--- src/rtl/tx_frame_arbiter.sv ---
// Round-robin sequencer that shares one frame transmitter between NUM_REQ queues.
// Grants one queue per frame, waits for tx_done or a watchdog abort, then enforces an idle gap.
module tx_frame_arbiter #(
  parameter int unsigned NUM_REQ        = 4,
  parameter int unsigned IDX_W          = 2,
  parameter int unsigned IFG_CYCLES     = 12,
  parameter int unsigned TIMEOUT_CYCLES = 2048
) (
  input  logic               i_clk,
  input  logic               i_rst,
  input  logic               i_enable,
  input  logic [NUM_REQ-1:0] i_req,
  input  logic               i_tx_done,
  output logic [NUM_REQ-1:0] o_grant,
  output logic [IDX_W-1:0]   o_grant_idx,
  output logic               o_start_tx,
  output logic               o_tx_busy,
  output logic               o_timeout_err
);

  typedef enum logic [1:0] {StIdle, StWaitDone, StIfg} state_e;

  localparam logic [IDX_W:0] NUM_REQ_W = (IDX_W + 1)'(NUM_REQ);
  localparam logic [15:0]    WD_LAST   = 16'(TIMEOUT_CYCLES - 1);
  localparam logic [15:0]    IFG_LAST  = 16'(IFG_CYCLES - 1);

  state_e               r_state, w_state_nxt;
  logic [NUM_REQ-1:0]   r_grant, w_grant_nxt;
  logic [IDX_W-1:0]     r_grant_idx, w_grant_idx_nxt;
  logic [IDX_W-1:0]     r_rr_ptr, w_rr_ptr_nxt;
  logic                 r_start_tx, w_start_tx_nxt;
  logic                 r_tx_busy, w_tx_busy_nxt;
  logic                 r_timeout_err, w_timeout_err_nxt;
  logic [15:0]          r_wd_cnt, w_wd_cnt_nxt;
  logic [15:0]          r_ifg_cnt, w_ifg_cnt_nxt;

  logic                 w_found;
  logic [IDX_W-1:0]     w_pick_idx;
  logic [IDX_W:0]       w_cand;
  logic [IDX_W:0]       w_ptr_inc;

  // First requesting queue at or above the round-robin pointer, wrapping at NUM_REQ.
  always_comb begin
    w_found    = 1'b0;
    w_pick_idx = '0;
    w_cand     = '0;
    for (int k = 0; k < NUM_REQ; k++) begin
      w_cand = {1'b0, r_rr_ptr} + (IDX_W + 1)'(k);
      if (w_cand >= NUM_REQ_W) begin
        w_cand = w_cand - NUM_REQ_W;
      end
      if (!w_found && i_req[w_cand[IDX_W-1:0]]) begin
        w_found    = 1'b1;
        w_pick_idx = w_cand[IDX_W-1:0];
      end
    end
  end

  always_comb begin
    w_state_nxt       = r_state;
    w_grant_nxt       = r_grant;
    w_grant_idx_nxt   = r_grant_idx;
    w_rr_ptr_nxt      = r_rr_ptr;
    w_start_tx_nxt    = 1'b0;
    w_timeout_err_nxt = 1'b0;
    w_wd_cnt_nxt      = r_wd_cnt;
    w_ifg_cnt_nxt     = r_ifg_cnt;
    w_ptr_inc         = {1'b0, r_grant_idx} + 1'b1;
    if (w_ptr_inc == NUM_REQ_W) begin
      w_ptr_inc = '0;
    end

    case (r_state)
      StIdle: begin
        if (i_enable && w_found) begin
          w_grant_nxt     = NUM_REQ'(1) << w_pick_idx;
          w_grant_idx_nxt = w_pick_idx;
          w_start_tx_nxt  = 1'b1;
          w_wd_cnt_nxt    = '0;
          w_state_nxt     = StWaitDone;
        end
      end
      StWaitDone: begin
        // A done arriving on the timeout cycle wins and suppresses the error pulse.
        if (i_tx_done || (r_wd_cnt == WD_LAST)) begin
          w_grant_nxt       = '0;
          w_rr_ptr_nxt      = w_ptr_inc[IDX_W-1:0];
          w_ifg_cnt_nxt     = IFG_LAST;
          w_timeout_err_nxt = !i_tx_done;
          w_state_nxt       = StIfg;
        end else begin
          w_wd_cnt_nxt = r_wd_cnt + 16'd1;
        end
      end
      StIfg: begin
        if (r_ifg_cnt == '0) begin
          w_state_nxt = StIdle;
        end else begin
          w_ifg_cnt_nxt = r_ifg_cnt - 16'd1;
        end
      end
      default: begin
        w_state_nxt = StIdle;
        w_grant_nxt = '0;
      end
    endcase

    w_tx_busy_nxt = (w_state_nxt != StIdle);
  end

  always_ff @(posedge i_clk) begin
    if (i_rst) begin
      r_state       <= StIdle;
      r_grant       <= '0;
      r_grant_idx   <= '0;
      r_rr_ptr      <= '0;
      r_start_tx    <= 1'b0;
      r_tx_busy     <= 1'b0;
      r_timeout_err <= 1'b0;
      r_wd_cnt      <= '0;
      r_ifg_cnt     <= '0;
    end else begin
      r_state       <= w_state_nxt;
      r_grant       <= w_grant_nxt;
      r_grant_idx   <= w_grant_idx_nxt;
      r_rr_ptr      <= w_rr_ptr_nxt;
      r_start_tx    <= w_start_tx_nxt;
      r_tx_busy     <= w_tx_busy_nxt;
      r_timeout_err <= w_timeout_err_nxt;
      r_wd_cnt      <= w_wd_cnt_nxt;
      r_ifg_cnt     <= w_ifg_cnt_nxt;
    end
  end

  assign o_grant       = r_grant;
  assign o_grant_idx   = r_grant_idx;
  assign o_start_tx    = r_start_tx;
  assign o_tx_busy     = r_tx_busy;
  assign o_timeout_err = r_timeout_err;

endmodule

--- config.mk ---
export PLATFORM = asap7
export DESIGN_NAME = tx_frame_arbiter
export DESIGN_NICKNAME = d
export VERILOG_FILES = /design/src/rtl/tx_frame_arbiter.sv
export SDC_FILE = /design/constraint.sdc
export NUM_CORES = 1
export LEC_CHECK = 0
export BUFFER_PORTS_ARGS = -buffer_cell BUFx4_ASAP7_75t_R
export CORE_MARGIN = 0.75
export CORE_UTILIZATION = 30
export CORNER = TC
export DETAILED_ROUTE_END_ITERATION = 7
export PLACE_DENSITY = 0.57
export SKIP_CTS_REPAIR_TIMING = 1
export SLEW_MARGIN = 40
export SYNTH_ARGS = -nofsm -noshare
export SYNTH_HDL_FRONTEND = slang
export SYNTH_SLANG_ARGS = --single-unit
export TNS_END_PERCENT = 5
--- constraint.sdc ---
# times in ps, capacitances in fF
create_clock -name i_clk -period 270 [get_ports i_clk]
set_input_delay 54 -clock i_clk [delete_from_list [all_inputs] [get_ports i_clk]]
set_output_delay 54 -clock i_clk [all_outputs]
set_load 1 [all_outputs]
--- asap7_excerpts/config.mk ---
# Some lines of asap7/config.mk
# A value set with ?= is a default, which the design's own settings replace.
export DONT_USE_CELLS          = *x1p*_ASAP7* *xp*_ASAP7*
export DONT_USE_CELLS          += SDF* ICG*
export IO_PLACER_H             ?= M4
export IO_PLACER_V             ?= M5
export MIN_ROUTING_LAYER       ?= M2
export MIN_CLK_ROUTING_LAYER   ?= M4
export MAX_ROUTING_LAYER       ?= M7
--- asap7_excerpts/tech.lef ---
# Some lines of asap7/lef/asap7_tech_1x_201209.lef
LAYER M2
  TYPE ROUTING ;
  DIRECTION HORIZONTAL ;
  WIDTH 0.018 ;
  PITCH 0.045 0.036 ;
END M2
LAYER M3
  TYPE ROUTING ;
  DIRECTION VERTICAL ;
  PITCH 0.036 ;
  WIDTH 0.018 ;
END M3
LAYER M4
  TYPE ROUTING ;
  DIRECTION HORIZONTAL ;
  PITCH 0.048 ;
  WIDTH 0.024 ;
END M4
LAYER M5
  TYPE ROUTING ;
  DIRECTION VERTICAL ;
  PITCH 0.048 ;
  WIDTH 0.024 ;
END M5
LAYER M6
  TYPE ROUTING ;
  DIRECTION HORIZONTAL ;
  PITCH 0.064 ;
  WIDTH 0.032 ;
END M6
LAYER M7
  TYPE ROUTING ;
  DIRECTION VERTICAL ;
  PITCH 0.064 ;
  WIDTH 0.032 ;
  TYPE ROUTING ;
  DIRECTION VERTICAL ;
END M7
# Some lines of asap7/lef/asap7sc7p5t_28_R_1x_220121a.lef
SITE asap7sc7p5t
  CLASS CORE ;
  SIZE 0.054 BY 0.270 ;
END asap7sc7p5t
--- asap7_excerpts/setRC.tcl ---
# Some lines of asap7/setRC.tcl
# Resistance in kohm and capacitance in fF, per um of wire. Final timing uses extracted values instead.
set_layer_rc -layer M2 -resistance 4.62311E-02 -capacitance 1.84542E-01
set_layer_rc -layer M3 -resistance 3.63251E-02 -capacitance 1.53955E-01
set_layer_rc -layer M4 -resistance 2.03083E-02 -capacitance 1.89434E-01
set_layer_rc -layer M5 -resistance 1.93005E-02 -capacitance 1.71593E-01
set_layer_rc -layer M6 -resistance 1.18619E-02 -capacitance 1.76146E-01
set_layer_rc -layer M7 -resistance 1.25311E-02 -capacitance 1.47030E-01
set_wire_rc -signal -resistance 3.23151E-02 -capacitance 1.73323E-01
set_wire_rc -clock -resistance 5.13971E-02 -capacitance 1.44549E-01
--- asap7_excerpts/cells.lib ---
/* An excerpt, not the whole library; the values are those that the flow read. It holds, for a
   selection of cell families, the type with the most total area after synthesis (run 1). Some cells
   of the worst setup path after layout (run 1) are included. Delay tables are given for some arcs
   of that path. Of an arc's conditions, only those that set its delay on the path are kept. Further
   tables are examples, with their first few index points only. All files have the units and
   conditions of the first. Other cells, attributes and tables are omitted. */
/* asap7/lib/NLDM/asap7sc7p5t_AO_RVT_TT_nldm_211120.lib.gz */
library (asap7sc7p5t_AO_RVT_TT_nldm_211120) {
  delay_model : table_lookup;
  capacitive_load_unit (1,ff);
  leakage_power_unit : "1pW";
  time_unit : "1ps";
  voltage_unit : "1V";
  nom_temperature : 25;
  nom_voltage : 0.7;
  operating_conditions (PVT_0P7V_25C) {
    process : 1;
    temperature : 25;
    voltage : 0.7;
  }
  cell (AO21x1_ASAP7_75t_R) {
    area : 0.08748;
    leakage_power () {
      value : 121.333;
    }
    pin (Y) {
      direction : output;
      function : "(A1 * A2) + (B)";
    }
    pin (A1) {
      direction : input;
      capacitance : 0.556025;
    }
    pin (A2) {
      direction : input;
      capacitance : 0.57002;
    }
    pin (B) {
      direction : input;
      capacitance : 0.570737;
    }
  }
}
/* asap7/lib/NLDM/asap7sc7p5t_OA_RVT_TT_nldm_211120.lib.gz */
library (asap7sc7p5t_OA_RVT_TT_nldm_211120) {
  cell (OA21x2_ASAP7_75t_R) {
    area : 0.10206;
    leakage_power () {
      value : 177.822;
    }
    pin (Y) {
      direction : output;
      function : "(A1 * B) + (A2 * B)";
    }
    pin (A1) {
      direction : input;
      capacitance : 0.554684;
    }
    pin (A2) {
      direction : input;
      capacitance : 0.584891;
    }
    pin (B) {
      direction : input;
      capacitance : 0.572654;
    }
  }
}
/* asap7/lib/NLDM/asap7sc7p5t_SEQ_RVT_TT_nldm_220123.lib */
library (asap7sc7p5t_SEQ_RVT_TT_nldm_220123) {
  power_lut_template (passive_power_template_7x1) {
    variable_1 : input_transition_time;
  }
  cell (DFFHQNx1_ASAP7_75t_R) {
    area : 0.2916;
    leakage_power () {
      value : 229.737;
    }
    pin (QN) {
      direction : output;
      function : "IQN";
    }
    pin (CLK) {
      direction : input;
      capacitance : 0.474736;
      internal_power () {
        when : "(!D * !QN)";
        fall_power (passive_power_template_7x1) {
          index_1 ("5, 10, 20");
          values ( \
            "0.573837, 0.570405, 0.564506" \
          );
        }
      }
    }
    pin (D) {
      direction : input;
      capacitance : 0.558822;
    }
    ff (IQN,IQNN) {
      clocked_on : "CLK";
      next_state : "!D";
    }
  }
}
/* asap7/lib/NLDM/asap7sc7p5t_SIMPLE_RVT_TT_nldm_211120.lib.gz */
library (asap7sc7p5t_SIMPLE_RVT_TT_nldm_211120) {
  lu_table_template (delay_template_7x7_x1) {
    variable_1 : input_net_transition;
    variable_2 : total_output_net_capacitance;
  }
  cell (AND3x1_ASAP7_75t_R) {
    area : 0.08748;
    leakage_power () {
      value : 100.76;
    }
    pin (Y) {
      direction : output;
      function : "(A * B * C)";
    }
    pin (A) {
      direction : input;
      capacitance : 0.589755;
    }
    pin (B) {
      direction : input;
      capacitance : 0.553015;
    }
    pin (C) {
      direction : input;
      capacitance : 0.55229;
    }
  }
  cell (NOR2x1_ASAP7_75t_R) {
    area : 0.08748;
    leakage_power () {
      value : 82.0628;
    }
    pin (Y) {
      direction : output;
      function : "(!A * !B)";
    }
    pin (A) {
      direction : input;
      capacitance : 1.00136;
    }
    pin (B) {
      direction : input;
      capacitance : 1.01718;
    }
  }
  cell (NOR3x1_ASAP7_75t_R) {
    area : 0.16038;
    pin (Y) {
      direction : output;
      function : "(!A * !B * !C)";
      timing () {
        related_pin : "B";
        timing_sense : negative_unate;
        timing_type : combinational;
        cell_rise (delay_template_7x7_x1) {
          index_1 ("5, 10, 20, 40, 80, 160, 320");
          index_2 ("0.72, 1.44, 2.88, 5.76, 11.52, 23.04, 46.08");
          values ( \
            "11.2875, 14.1838, 19.8999, 31.2576, 53.916, 99.1976, 189.762", \
            "12.7864, 15.692, 21.4323, 32.8065, 55.4694, 100.753, 191.328", \
            "15.1788, 18.3247, 24.1091, 35.5244, 58.1951, 103.515, 194.078", \
            "18.3293, 22.1281, 28.8839, 40.5982, 63.3694, 108.602, 199.32", \
            "22.2598, 27.163, 35.6285, 49.553, 73.7413, 118.898, 209.783", \
            "26.1314, 32.9944, 44.3119, 62.0796, 91.0274, 139.743, 230.432", \
            "29.1191, 38.4507, 53.9972, 78.1435, 115.479, 173.713, 270.983" \
          );
        }
      }
    }
    pin (A) {
      direction : input;
      capacitance : 1.31584;
    }
    pin (B) {
      direction : input;
      capacitance : 1.27821;
    }
    pin (C) {
      direction : input;
      capacitance : 1.2352;
    }
  }
  cell (OR4x2_ASAP7_75t_R) {
    area : 0.11664;
    pin (Y) {
      direction : output;
      function : "(A) + (B) + (C) + (D)";
      timing () {
        related_pin : "B";
        timing_sense : positive_unate;
        timing_type : combinational;
        cell_fall (delay_template_7x7_x1) {
          index_1 ("5, 10, 20, 40, 80, 160, 320");
          index_2 ("1.44, 2.88, 5.76, 11.52, 23.04, 46.08, 92.16");
          values ( \
            "43.1085, 47.8234, 55.2315, 67.2003, 87.857, 126.236, 201.376", \
            "44.1778, 48.8869, 56.2745, 68.2831, 88.9584, 127.305, 202.46", \
            "46.3221, 51.0314, 58.4394, 70.4482, 91.1228, 129.491, 204.631", \
            "51.0508, 55.7372, 63.1759, 75.1788, 95.8553, 134.223, 209.364", \
            "59.5007, 64.3237, 71.7995, 83.9042, 104.627, 142.949, 218.109", \
            "72.8647, 77.8764, 85.657, 97.9835, 119.124, 157.907, 233.111", \
            "93.4562, 98.8641, 107.138, 119.927, 141.388, 180.28, 255.974" \
          );
        }
      }
    }
    pin (A) {
      direction : input;
      capacitance : 0.594252;
    }
    pin (B) {
      direction : input;
      capacitance : 0.551577;
    }
    pin (C) {
      direction : input;
      capacitance : 0.548324;
    }
    pin (D) {
      direction : input;
      capacitance : 0.565738;
    }
  }
  cell (XNOR2x2_ASAP7_75t_R) {
    area : 0.16038;
    pin (Y) {
      direction : output;
      function : "(A * B) + (!A * !B)";
      timing () {
        related_pin : "B";
        timing_sense : positive_unate;
        timing_type : combinational;
        when : "A";
        cell_rise (delay_template_7x7_x1) {
          index_1 ("5, 10, 20, 40, 80, 160, 320");
          index_2 ("1.44, 2.88, 5.76, 11.52, 23.04, 46.08, 92.16");
          values ( \
            "22.3553, 26.1395, 32.61, 44.4656, 67.4577, 113.131, 204.299", \
            "23.8582, 27.6292, 34.0974, 45.9548, 68.9524, 114.627, 205.796", \
            "27.1661, 30.9165, 37.3785, 49.2335, 72.2339, 117.911, 209.079", \
            "33.0188, 36.8211, 43.2759, 55.1543, 78.1709, 123.862, 215.042", \
            "41.1439, 45.0216, 51.5942, 63.5779, 86.7565, 132.376, 223.508", \
            "52.2915, 56.4018, 63.1445, 75.1174, 98.0915, 144.059, 235.277", \
            "66.4744, 71.0558, 78.2856, 90.4357, 113.369, 159.322, 250.654" \
          );
        }
      }
    }
    pin (A) {
      direction : input;
      capacitance : 0.972655;
    }
    pin (B) {
      direction : input;
      capacitance : 0.940348;
    }
  }
}
# The excerpt's cells in the synthesized netlist (run 1)
[synth_cells_by_type] cell="DFFHQNx1" count=45 area_um2=13.122
[synth_cells_by_type] cell="OA21x2" count=19 area_um2=1.939
[synth_cells_by_type] cell="AND3x1" count=19 area_um2=1.662
[synth_cells_by_type] cell="AO21x1" count=15 area_um2=1.312
[synth_cells_by_type] cell="NOR2x1" count=13 area_um2=1.137
[synth_cells_by_type] cell="XNOR2x2" count=2 area_um2=0.321
[synth_cells_by_type] cell="OR4x2" count=2 area_um2=0.233
[synth_cells_by_type] cell="NOR3x1" count=1 area_um2=0.160
[synth_cells_by_type] cell="other types (29)" count=132 area_um2=13.049
[synth_cells_by_type] cell="all cells" count=248 area_um2=32.936

# Slew, load and delay along the final worst setup path (run 1)
# Extracted parasitics: loads include the wires, and delays are computed at the effective capacitance, not at the whole load.
[layout_path_start] path_type="register to register" launch_clock_arrival_ps=56.8
[layout_path_arcs] cell="DFFHQNx1" arc="CLK to QN" edge_in_out="rise to fall" input_wire_delay_ps=0.0 input_transition_ps=42.7 fanout=3 output_load_fF=1.91 cell_delay_ps=64.5 out_arrival_ps=121.2
[layout_path_arcs] cell="OR4x2" arc="B to Y" edge_in_out="fall to fall" input_wire_delay_ps=0.1 input_transition_ps=28.8 fanout=4 output_load_fF=4.75 cell_delay_ps=57.7 out_arrival_ps=179.0
[layout_path_arcs] cell="NOR3x1" arc="B to Y" edge_in_out="fall to rise" input_wire_delay_ps=0.5 input_transition_ps=30.7 fanout=3 output_load_fF=2.64 cell_delay_ps=25.5 out_arrival_ps=205.0
[layout_path_arcs] cell="AO32x2" arc="B2 to Y" edge_in_out="rise to rise" input_wire_delay_ps=0.3 input_transition_ps=34.6 fanout=6 output_load_fF=5.24 cell_delay_ps=44.7 out_arrival_ps=250.0
[layout_path_arcs] cell="OA211x2" arc="A1 to Y" edge_in_out="rise to rise" input_wire_delay_ps=0.7 input_transition_ps=32.9 fanout=2 output_load_fF=1.74 cell_delay_ps=35.0 out_arrival_ps=285.7
[layout_path_arcs] cell="XNOR2x2" arc="B to Y" edge_in_out="rise to rise" input_wire_delay_ps=0.1 input_transition_ps=16.1 fanout=1 output_load_fF=0.69 cell_delay_ps=23.9 out_arrival_ps=309.8
[layout_path_arcs] cell="AND2x2" arc="B to Y" edge_in_out="rise to rise" input_wire_delay_ps=0.1 input_transition_ps=9.2 fanout=1 output_load_fF=0.62 cell_delay_ps=18.7 out_arrival_ps=328.6
[layout_path_end] arrival_time_ps=328.6 required_ps=319.0 path_slack_ps=-9.6

==> impl_metrics.csv, run 1 <==
group,metric,value,unit
timing,worst_slew_margin_rel,0.761,
clocking,cts-buffers-inserted,5,
outcome,failed_checks,"negative setup slack",
logic_synthesis,mappedNetlistNets,256,
route,routedLengthm2,262,µm
die,top_level_pins,17,
logic_synthesis,xor_and_xnor_fraction_of_the_mapped_netlist_area,0.0465,
placement,pre_cts_ws,-27.0,ps
logic_synthesis,sequential_element_share_of_the_synthesized_area,0.398,
grt,overflow,0,
outcome,outcome,"finished, violations left",
timing,unrepaired_setup_endpoints_after_global_routing,"true",
power_and_ir_drop,p_sw_frac,0.300,
route,drt_iter0_drc,60,
timing,timing.setup.tns,-66.0,ps
layout,antennaDiodeCount,0,
clocking,path_clk_slew,46,ps
timing,final-hold-violation-count,0,
power_and_ir_drop,seqPwrFrac,0.481,
layout,layout.nets,326,
logic_synthesis,netlist.top_cell.by_area,"DFFHQNx1",
timing,layout_worst_path_cycle_share,1.04,
worst_setup_path,crit_fanout,6,
clocking,clock_sink_count,45,
job,timing.max_cap.violations,0,
logic_synthesis,post_syn_area,32.9,µm²
route,m4_length,33,µm
power_and_ir_drop,power_frac_comb,0.307,
worst_setup_path,setup.reg_to_reg.worst_slack,-10,ps
route,routedWlPerCell,1.50,µm
timing,slew_viol_final,0,
logic_synthesis,post_synth_fa_ha_maj_area_fraction,0,
worst_setup_path,launch_point_of_the_worst_reg_to_reg_path,"r_wd_cnt[7]",
placement,gpl.final_weighted_congestion,0.507,
clocking,cts.path.max_buffers,2,
clocking,cts_tree,"built",
worst_setup_path,worst_path_max_delay_cell,"DFFHQNx1",
grt,first_pass_grt_wire_length,978,µm
layout,final_util,0.391,
layout,area_growth,27.0,%
timing,max_freq,3580,MHz
worst_setup_path,critical-path-max-stage-delay,64,ps
hold_path,min-delay-path-class,"primary input to register",
logic_synthesis,synthesis.instances,248,
route,drcViolationCount,0,
timing,min_period,280,ps
die,die_height,12.0,µm
route,viasPerCell,5.96,
power_and_ir_drop,vdd_ir_drop_max,3.75,mV
die,rows,38,
worst_setup_path,critPathCapture,"r_ifg_cnt[5]",
power_and_ir_drop,switching_power_summed_over_all_nets,137,µW
worst_setup_path,crit_chain,"OR4x2 -> NOR3x1 -> AO32x2 -> OA211x2 -> XNOR2x2 -> AND2x2",
logic_synthesis,async_reset_ff_frac,0,
route,route.m3.wl,289,µm
timing,finish_stage_setup_viols,12,
grt,grt_start_max_net_pins,15,
power_and_ir_drop,clkPwrFrac,0.211,
logic_synthesis,synth.yosys.warnings,1,
hold_path,worstHoldStart,"i_tx_done",
die,initial_utilization,0.308,
logic_synthesis,synth-simple-area-share,0.258,
timing,final.setup.worst_slack,-9.63,ps
grt,overall_routing_resource_usage,0.0505,
logic_synthesis,synth_compound_area_frac,0.237,
logic_synthesis,largest_family_of_logic_cells_by_synthesized_area,"simple AND/OR/NAND/NOR gates",
power_and_ir_drop,cell_area_power_density,10900,mW/mm²
logic_synthesis,ys_types,37,
placement,numPlacedInstances,383,
worst_setup_path,cp_class,"register to register",
route,detailroute.via_count,2356,
layout,fillCellCount,521,
worst_setup_path,worst_setup_path_end_kind,"register",
logic_synthesis,synth_area_leaders,"DFFHQNx1 (40%), OA21x2 (5.9%), AND3x1 (5.0%)",
placement,detailedPlacementHpwl,444,µm
layout,finish.cell_count_without_fillers,395,
worst_setup_path,worst_ep_arrival_time,329,ps
worst_setup_path,setup.worst_path.start,"r_wd_cnt[7]",
logic_synthesis,synth_seq_cells,45,
route,drtPass1Iterations,3,
logic_synthesis,ys_dominant_reg_cell,"DFFHQNx1",
timing,finClkSkew,6.16,ps
logic_synthesis,synth.top_cell.area_share,0.398,
die,die_area,143,µm²
clocking,cts_root_buffer,"BUFx2",
grt,grt_pass1_vias,2253,
power_and_ir_drop,cell_int_power,319,µW
worst_setup_path,worst_setup_path_start_kind,"register",
layout,final_layout_size_suffix_gt1_frac,0.464,
timing,tightest_slew,76.4,ps
clocking,h-tree-depth,2,
worst_setup_path,critPathRequiredTime,319,ps
route,post_route_antenna_net_violation_count,0,
die,dieWidth,12.0,µm
power_and_ir_drop,leak_pwr,43.4,nW
clocking,latest_clock_arrival_within_the_worst_skew_pair,59,ps
placement,numPortBuffers,16,
worst_setup_path,worst_r2r_path_depth,6,
logic_synthesis,avgSynthCellArea,0.133,µm²
route,finalWirelength,594,µm
die,core_area,107,µm²
worst_setup_path,endpoint_of_the_most_critical_register_to_register_path,"r_ifg_cnt[5]",
timing,final_layout_worst_hold_slack,18.4,ps
## cell type report
type	count	area [µm²]	area share
flip-flops and latches	45	13.1	0.314
multi-input cells	170	18.1	0.434
clock buffers	6	0.437	0.0105
repair buffers	71	6.62	0.158
inverters	25	1.11	0.0265
well taps	76	2.22	0.0530
clock inverters	2	0.175	0.00418
## through the flow
stage,cell area [µm²],power (mW)
after floorplan,32.9,0.326
after global placement,40.6,0.365
after detailed placement,40.6,0.366
after CTS,41.2,0.454
after global routing,41.8,0.470
final,41.8,0.455
## power groups by stage
stage / clock (mW) / sequential (mW) / combinational, mW
2_1_floorplan: 0 / 0.231 / 0.0952
3_3_place_gp: 0 / 0.229 / 0.137
3_5_place_dp: 0 / 0.229 / 0.137
4_1_cts: 0.0975 / 0.219 / 0.138
5_1_grt: 0.103 / 0.220 / 0.147
6_report: 0.0963 / 0.219 / 0.140
## routing by layer
metal | vias to the layer above | part of all wire | track usage
M6 | 0 | 0 | 0
M2 | 1272 | 0.44 | 0.118
M4 | 14 | 0.056 | 0.0152
M5 | 0 | 0.015 | 0.0129
M7 | - | 0 | 0
M1 | 998 | - | -
M3 | 72 | 0.49 | 0.0997
## worst min path at each step
stage | end | cells past startpoint
5_1_grt | o_timeout_err | 3
3_3_place_gp | o_grant[1] | 1
4_1_cts | o_timeout_err | 3
6_report | o_timeout_err | 3
2_1_floorplan | o_grant[1] | 1
3_5_place_dp | o_grant[3] | 1
## placed cells by master (no fill, tap or decap), drive strengths merged
cell and n:
AND3 19, AND2 16, AO32 6, OR2 9, OR3 9, BUF 77
OAI22 2, AO21 15, XOR2 4, OR4 5, NAND2 9, OA211 9
OAI21 7, AND4 7, DFFHQN 45, OA21 19, AOI211 3, NOR3 1
NOR2 14, XNOR2 5, INV 27, AO22 1, AND5 1, AO221 2
AOI22 1, AOI21 6
## logic make-up (layout without fill, tap and decap cells)
logic type,Yosys count,count (layout)
simple gates,90,90
xor+xnor,9,9
compound gates,70,71
flops,45,45
buf+inv,34,104
## cells in the mapped netlist (2+ instances only)
| cell | number |
|---|---|
| DFFHQNx1 | 45 |
| AND2x4 | 2 |
| AND4x2 | 4 |
| XNOR2x2 | 2 |
| XOR2x1 | 3 |
| AND3x1 | 19 |
| OAI21x1 | 7 |
| OR3x1 | 9 |
| BUFx6f | 2 |
| AND2x2 | 14 |
| OA21x2 | 19 |
| OR4x2 | 2 |
| AO32x1 | 4 |
| NAND2x1 | 9 |
| OAI22x1 | 2 |
| AOI21x1 | 6 |
| OR2x2 | 8 |
| AND4x1 | 3 |
| OR4x1 | 3 |
| AOI211x1 | 3 |
| INVx1 | 25 |
| OA211x2 | 9 |
| BUFx2 | 3 |
| XNOR2x1 | 3 |
| NOR2x1 | 13 |
| AO221x1 | 2 |
| AO21x1 | 15 |
| BUFx3 | 3 |
## worst max-delay path, delay by kind of cell, from the launching register on
family,cells,cell delay [ps]
xor+xnor,1,24
compound gates,2,80
flops,1,64
simple gates,3,102
## state kept, by name, indices dropped and copies added, names as in the netlist
signal and flops:
o_grant 4, o_grant_idx 2, o_start_tx 1, o_timeout_err 1, o_tx_busy 1, r_ifg_cnt 16, r_rr_ptr 2, r_state 2
r_wd_cnt 16
Power figures use the tool's default switching activity.
==> inputs of run 2 (changes only) <==
PLACE_DENSITY = 0.56   (was 0.57)
==> run 2 against run 1 <==
  * The run still ends with negative setup slack unresolved
  * Critical path type unchanged
  * Die area stayed put
  * First-iteration DRC count fell by 12%
  * Fmax rose by 0.52%
  * Total power barely moved
  * Critical endpoint is now r_ifg_cnt[3]
  * Largest cell class unchanged
  * Highest routed layer unchanged
  * Largest power group unchanged
  * Cell count decreased by 0.76%
  * Wire length decreased by 0.84%
==> impl_metrics.csv, run 2 (synthesized netlist as in run 1, its figures left out) <==
group,metric,value,unit
clocking,cts_tree,"built",
layout,final_cell_mix,"BUFx3 (52), DFFHQNx1 (45), INVx1 (25)",
timing,slew_viol_final,0,
grt,grt_start_max_net_pins,13,
timing,finClkSkew,6.43,ps
layout,layout.cells.most_common,"BUFx3",
placement,postPlaceCellArea,40.6,µm²
power_and_ir_drop,p_total,455,µW
worst_setup_path,critical-path-max-stage-delay,64,ps
worst_setup_path,worst_setup_path_end_kind,"register",
worst_setup_path,worst_ep_arrival_time,324,ps
die,die_area,143,µm²
clocking,h-tree-depth,2,
worst_setup_path,crit_fanout,6,
timing,final.setup.worst_slack,-8.17,ps
die,rows,38,
route,finalWirelength,589,µm
die,core_area,107,µm²
timing,unrepaired_setup_endpoints_after_global_routing,"true",
die,initial_utilization,0.308,
power_and_ir_drop,vdd_ir_drop_max,3.71,mV
clocking,path_clk_slew,41,ps
grt,overall_routing_resource_usage,0.0510,
die,die_height,12.0,µm
outcome,failed_checks,"negative setup slack",
layout,area_growth,26.3,%
power_and_ir_drop,leak_pwr,43.0,nW
clocking,cts-buffers-inserted,5,
clocking,latest_clock_arrival_within_the_worst_skew_pair,56,ps
timing,layout_worst_path_cycle_share,1.03,
power_and_ir_drop,cell_area_power_density,10900,mW/mm²
worst_setup_path,cp_class,"register to register",
clocking,cts.path.max_buffers,2,
layout,fillCellCount,539,
hold_path,worst_hold_path.num_cells,3,
worst_setup_path,crit_chain,"OR4x2 -> NOR3x1 -> AO32x2 -> OA21x2 -> XNOR2x1 -> OA21x2",
worst_setup_path,critPathRequiredTime,316,ps
timing,tightest_slew,79.2,ps
layout,antennaDiodeCount,0,
timing,worst_slew_margin_rel,0.752,
worst_setup_path,worst_path_max_delay_cell,"DFFHQNx1",
clocking,cts_root_buffer,"BUFx2",
placement,detailedPlacementHpwl,440,µm
worst_setup_path,worst_r2r_path_depth,6,
layout,final_layout_size_suffix_gt1_frac,0.456,
layout,layout.nets,325,
hold_path,min-delay-path-class,"primary input to register",
grt,first_pass_grt_wire_length,983,µm
layout,finalInstanceArea,41.6,µm²
timing,max_freq,3590,MHz
route,drcViolationCount,0,
placement,numPortBuffers,16,
route,drt_iter0_drc,53,
worst_setup_path,cp_common_cell,"OA21x2",
grt,grt_pass1_vias,2277,
route,viasPerCell,6.09,
die,dieWidth,12.0,µm
route,drtPass1Iterations,2,
outcome,outcome,"finished, violations left",
timing,final-hold-violation-count,0,
timing,finish_stage_setup_viols,11,
route,detailroute.via_count,2388,
grt,overflow,0,
route,routedWlPerCell,1.50,µm
route,post_route_antenna_net_violation_count,0,
placement,gpl.final_weighted_congestion,0.528,
worst_setup_path,worst_setup_path_start_kind,"register",
timing,min_period,278,ps
die,top_level_pins,17,
clocking,clock_sink_count,45,
job,timing.max_cap.violations,0,
run 2: changes by cell type in the layout (fill, tap and decap cells not counted), sizes merged:
cell  change
BUF       -1
INV       -2
run 2: path summary, 6_finish.rpt:
path	from	slack (ps)	endpoint
setup reg to reg	r_wd_cnt[3]	-8	r_ifg_cnt[3]
setup / recovery	r_wd_cnt[3]	-8	r_ifg_cnt[3]
hold / removal	i_tx_done	20	o_timeout_err
hold reg to reg	o_grant[3]	51	o_grant[3]
run 2: metrics by stage:
step	util	cells	setup TNS [ps]	hold WS, ps	worst slack (ps)
global route	0.389	392	-191	18.3	-16.9
finish	0.389	392	-54.1	20.4	-8.17
floorplan	-	248	-50.7	50.5	-7.43
global placement	0.379	383	-336	52.2	-24.4
detailed placement	0.379	383	-362	52.2	-25.9
CTS	0.385	389	-396	18.9	-36.2
run 2: layer usage:
layer	wire length, µm	vias to the layer above	track usage
M3	280	71	0.0991
M4	31	14	0.0155
M6	0	0	0
M2	268	1309	0.121
M7	0	-	0
M5	9	0	0.0135
M1	-	994	-
run 2: where the power goes:
| part | total (mW) | leakage, nW | switching (mW) | internal [mW] |
|---|---|---|---|---|
| sequential | 0.219 | 9.94 | 0.00622 | 0.213 |
| combinational | 0.141 | 32.4 | 0.0613 | 0.0795 |
| clock | 0.0951 | 0.648 | 0.0605 | 0.0346 |
| total | 0.455 | 43.0 | 0.128 | 0.327 |
run 2: worst max-delay path: cells and delay by family (launching register included):
kind,cells,cell delay (ps)
AO/OA/AOI/OAI,3,98
AND/OR/NAND/NOR,2,82
flip-flops,1,64
XOR/XNOR,1,23
run 2: area by class of cell:
cell class | instances | area [µm²] | share of cell area
clock buffer | 6 | 0.569 | 0.0137
multi-input combinational | 170 | 18.1 | 0.436
inverter | 25 | 1.09 | 0.0263
sequential | 45 | 13.1 | 0.315
tap | 76 | 2.22 | 0.0533
timing repair buffer | 70 | 6.47 | 0.156
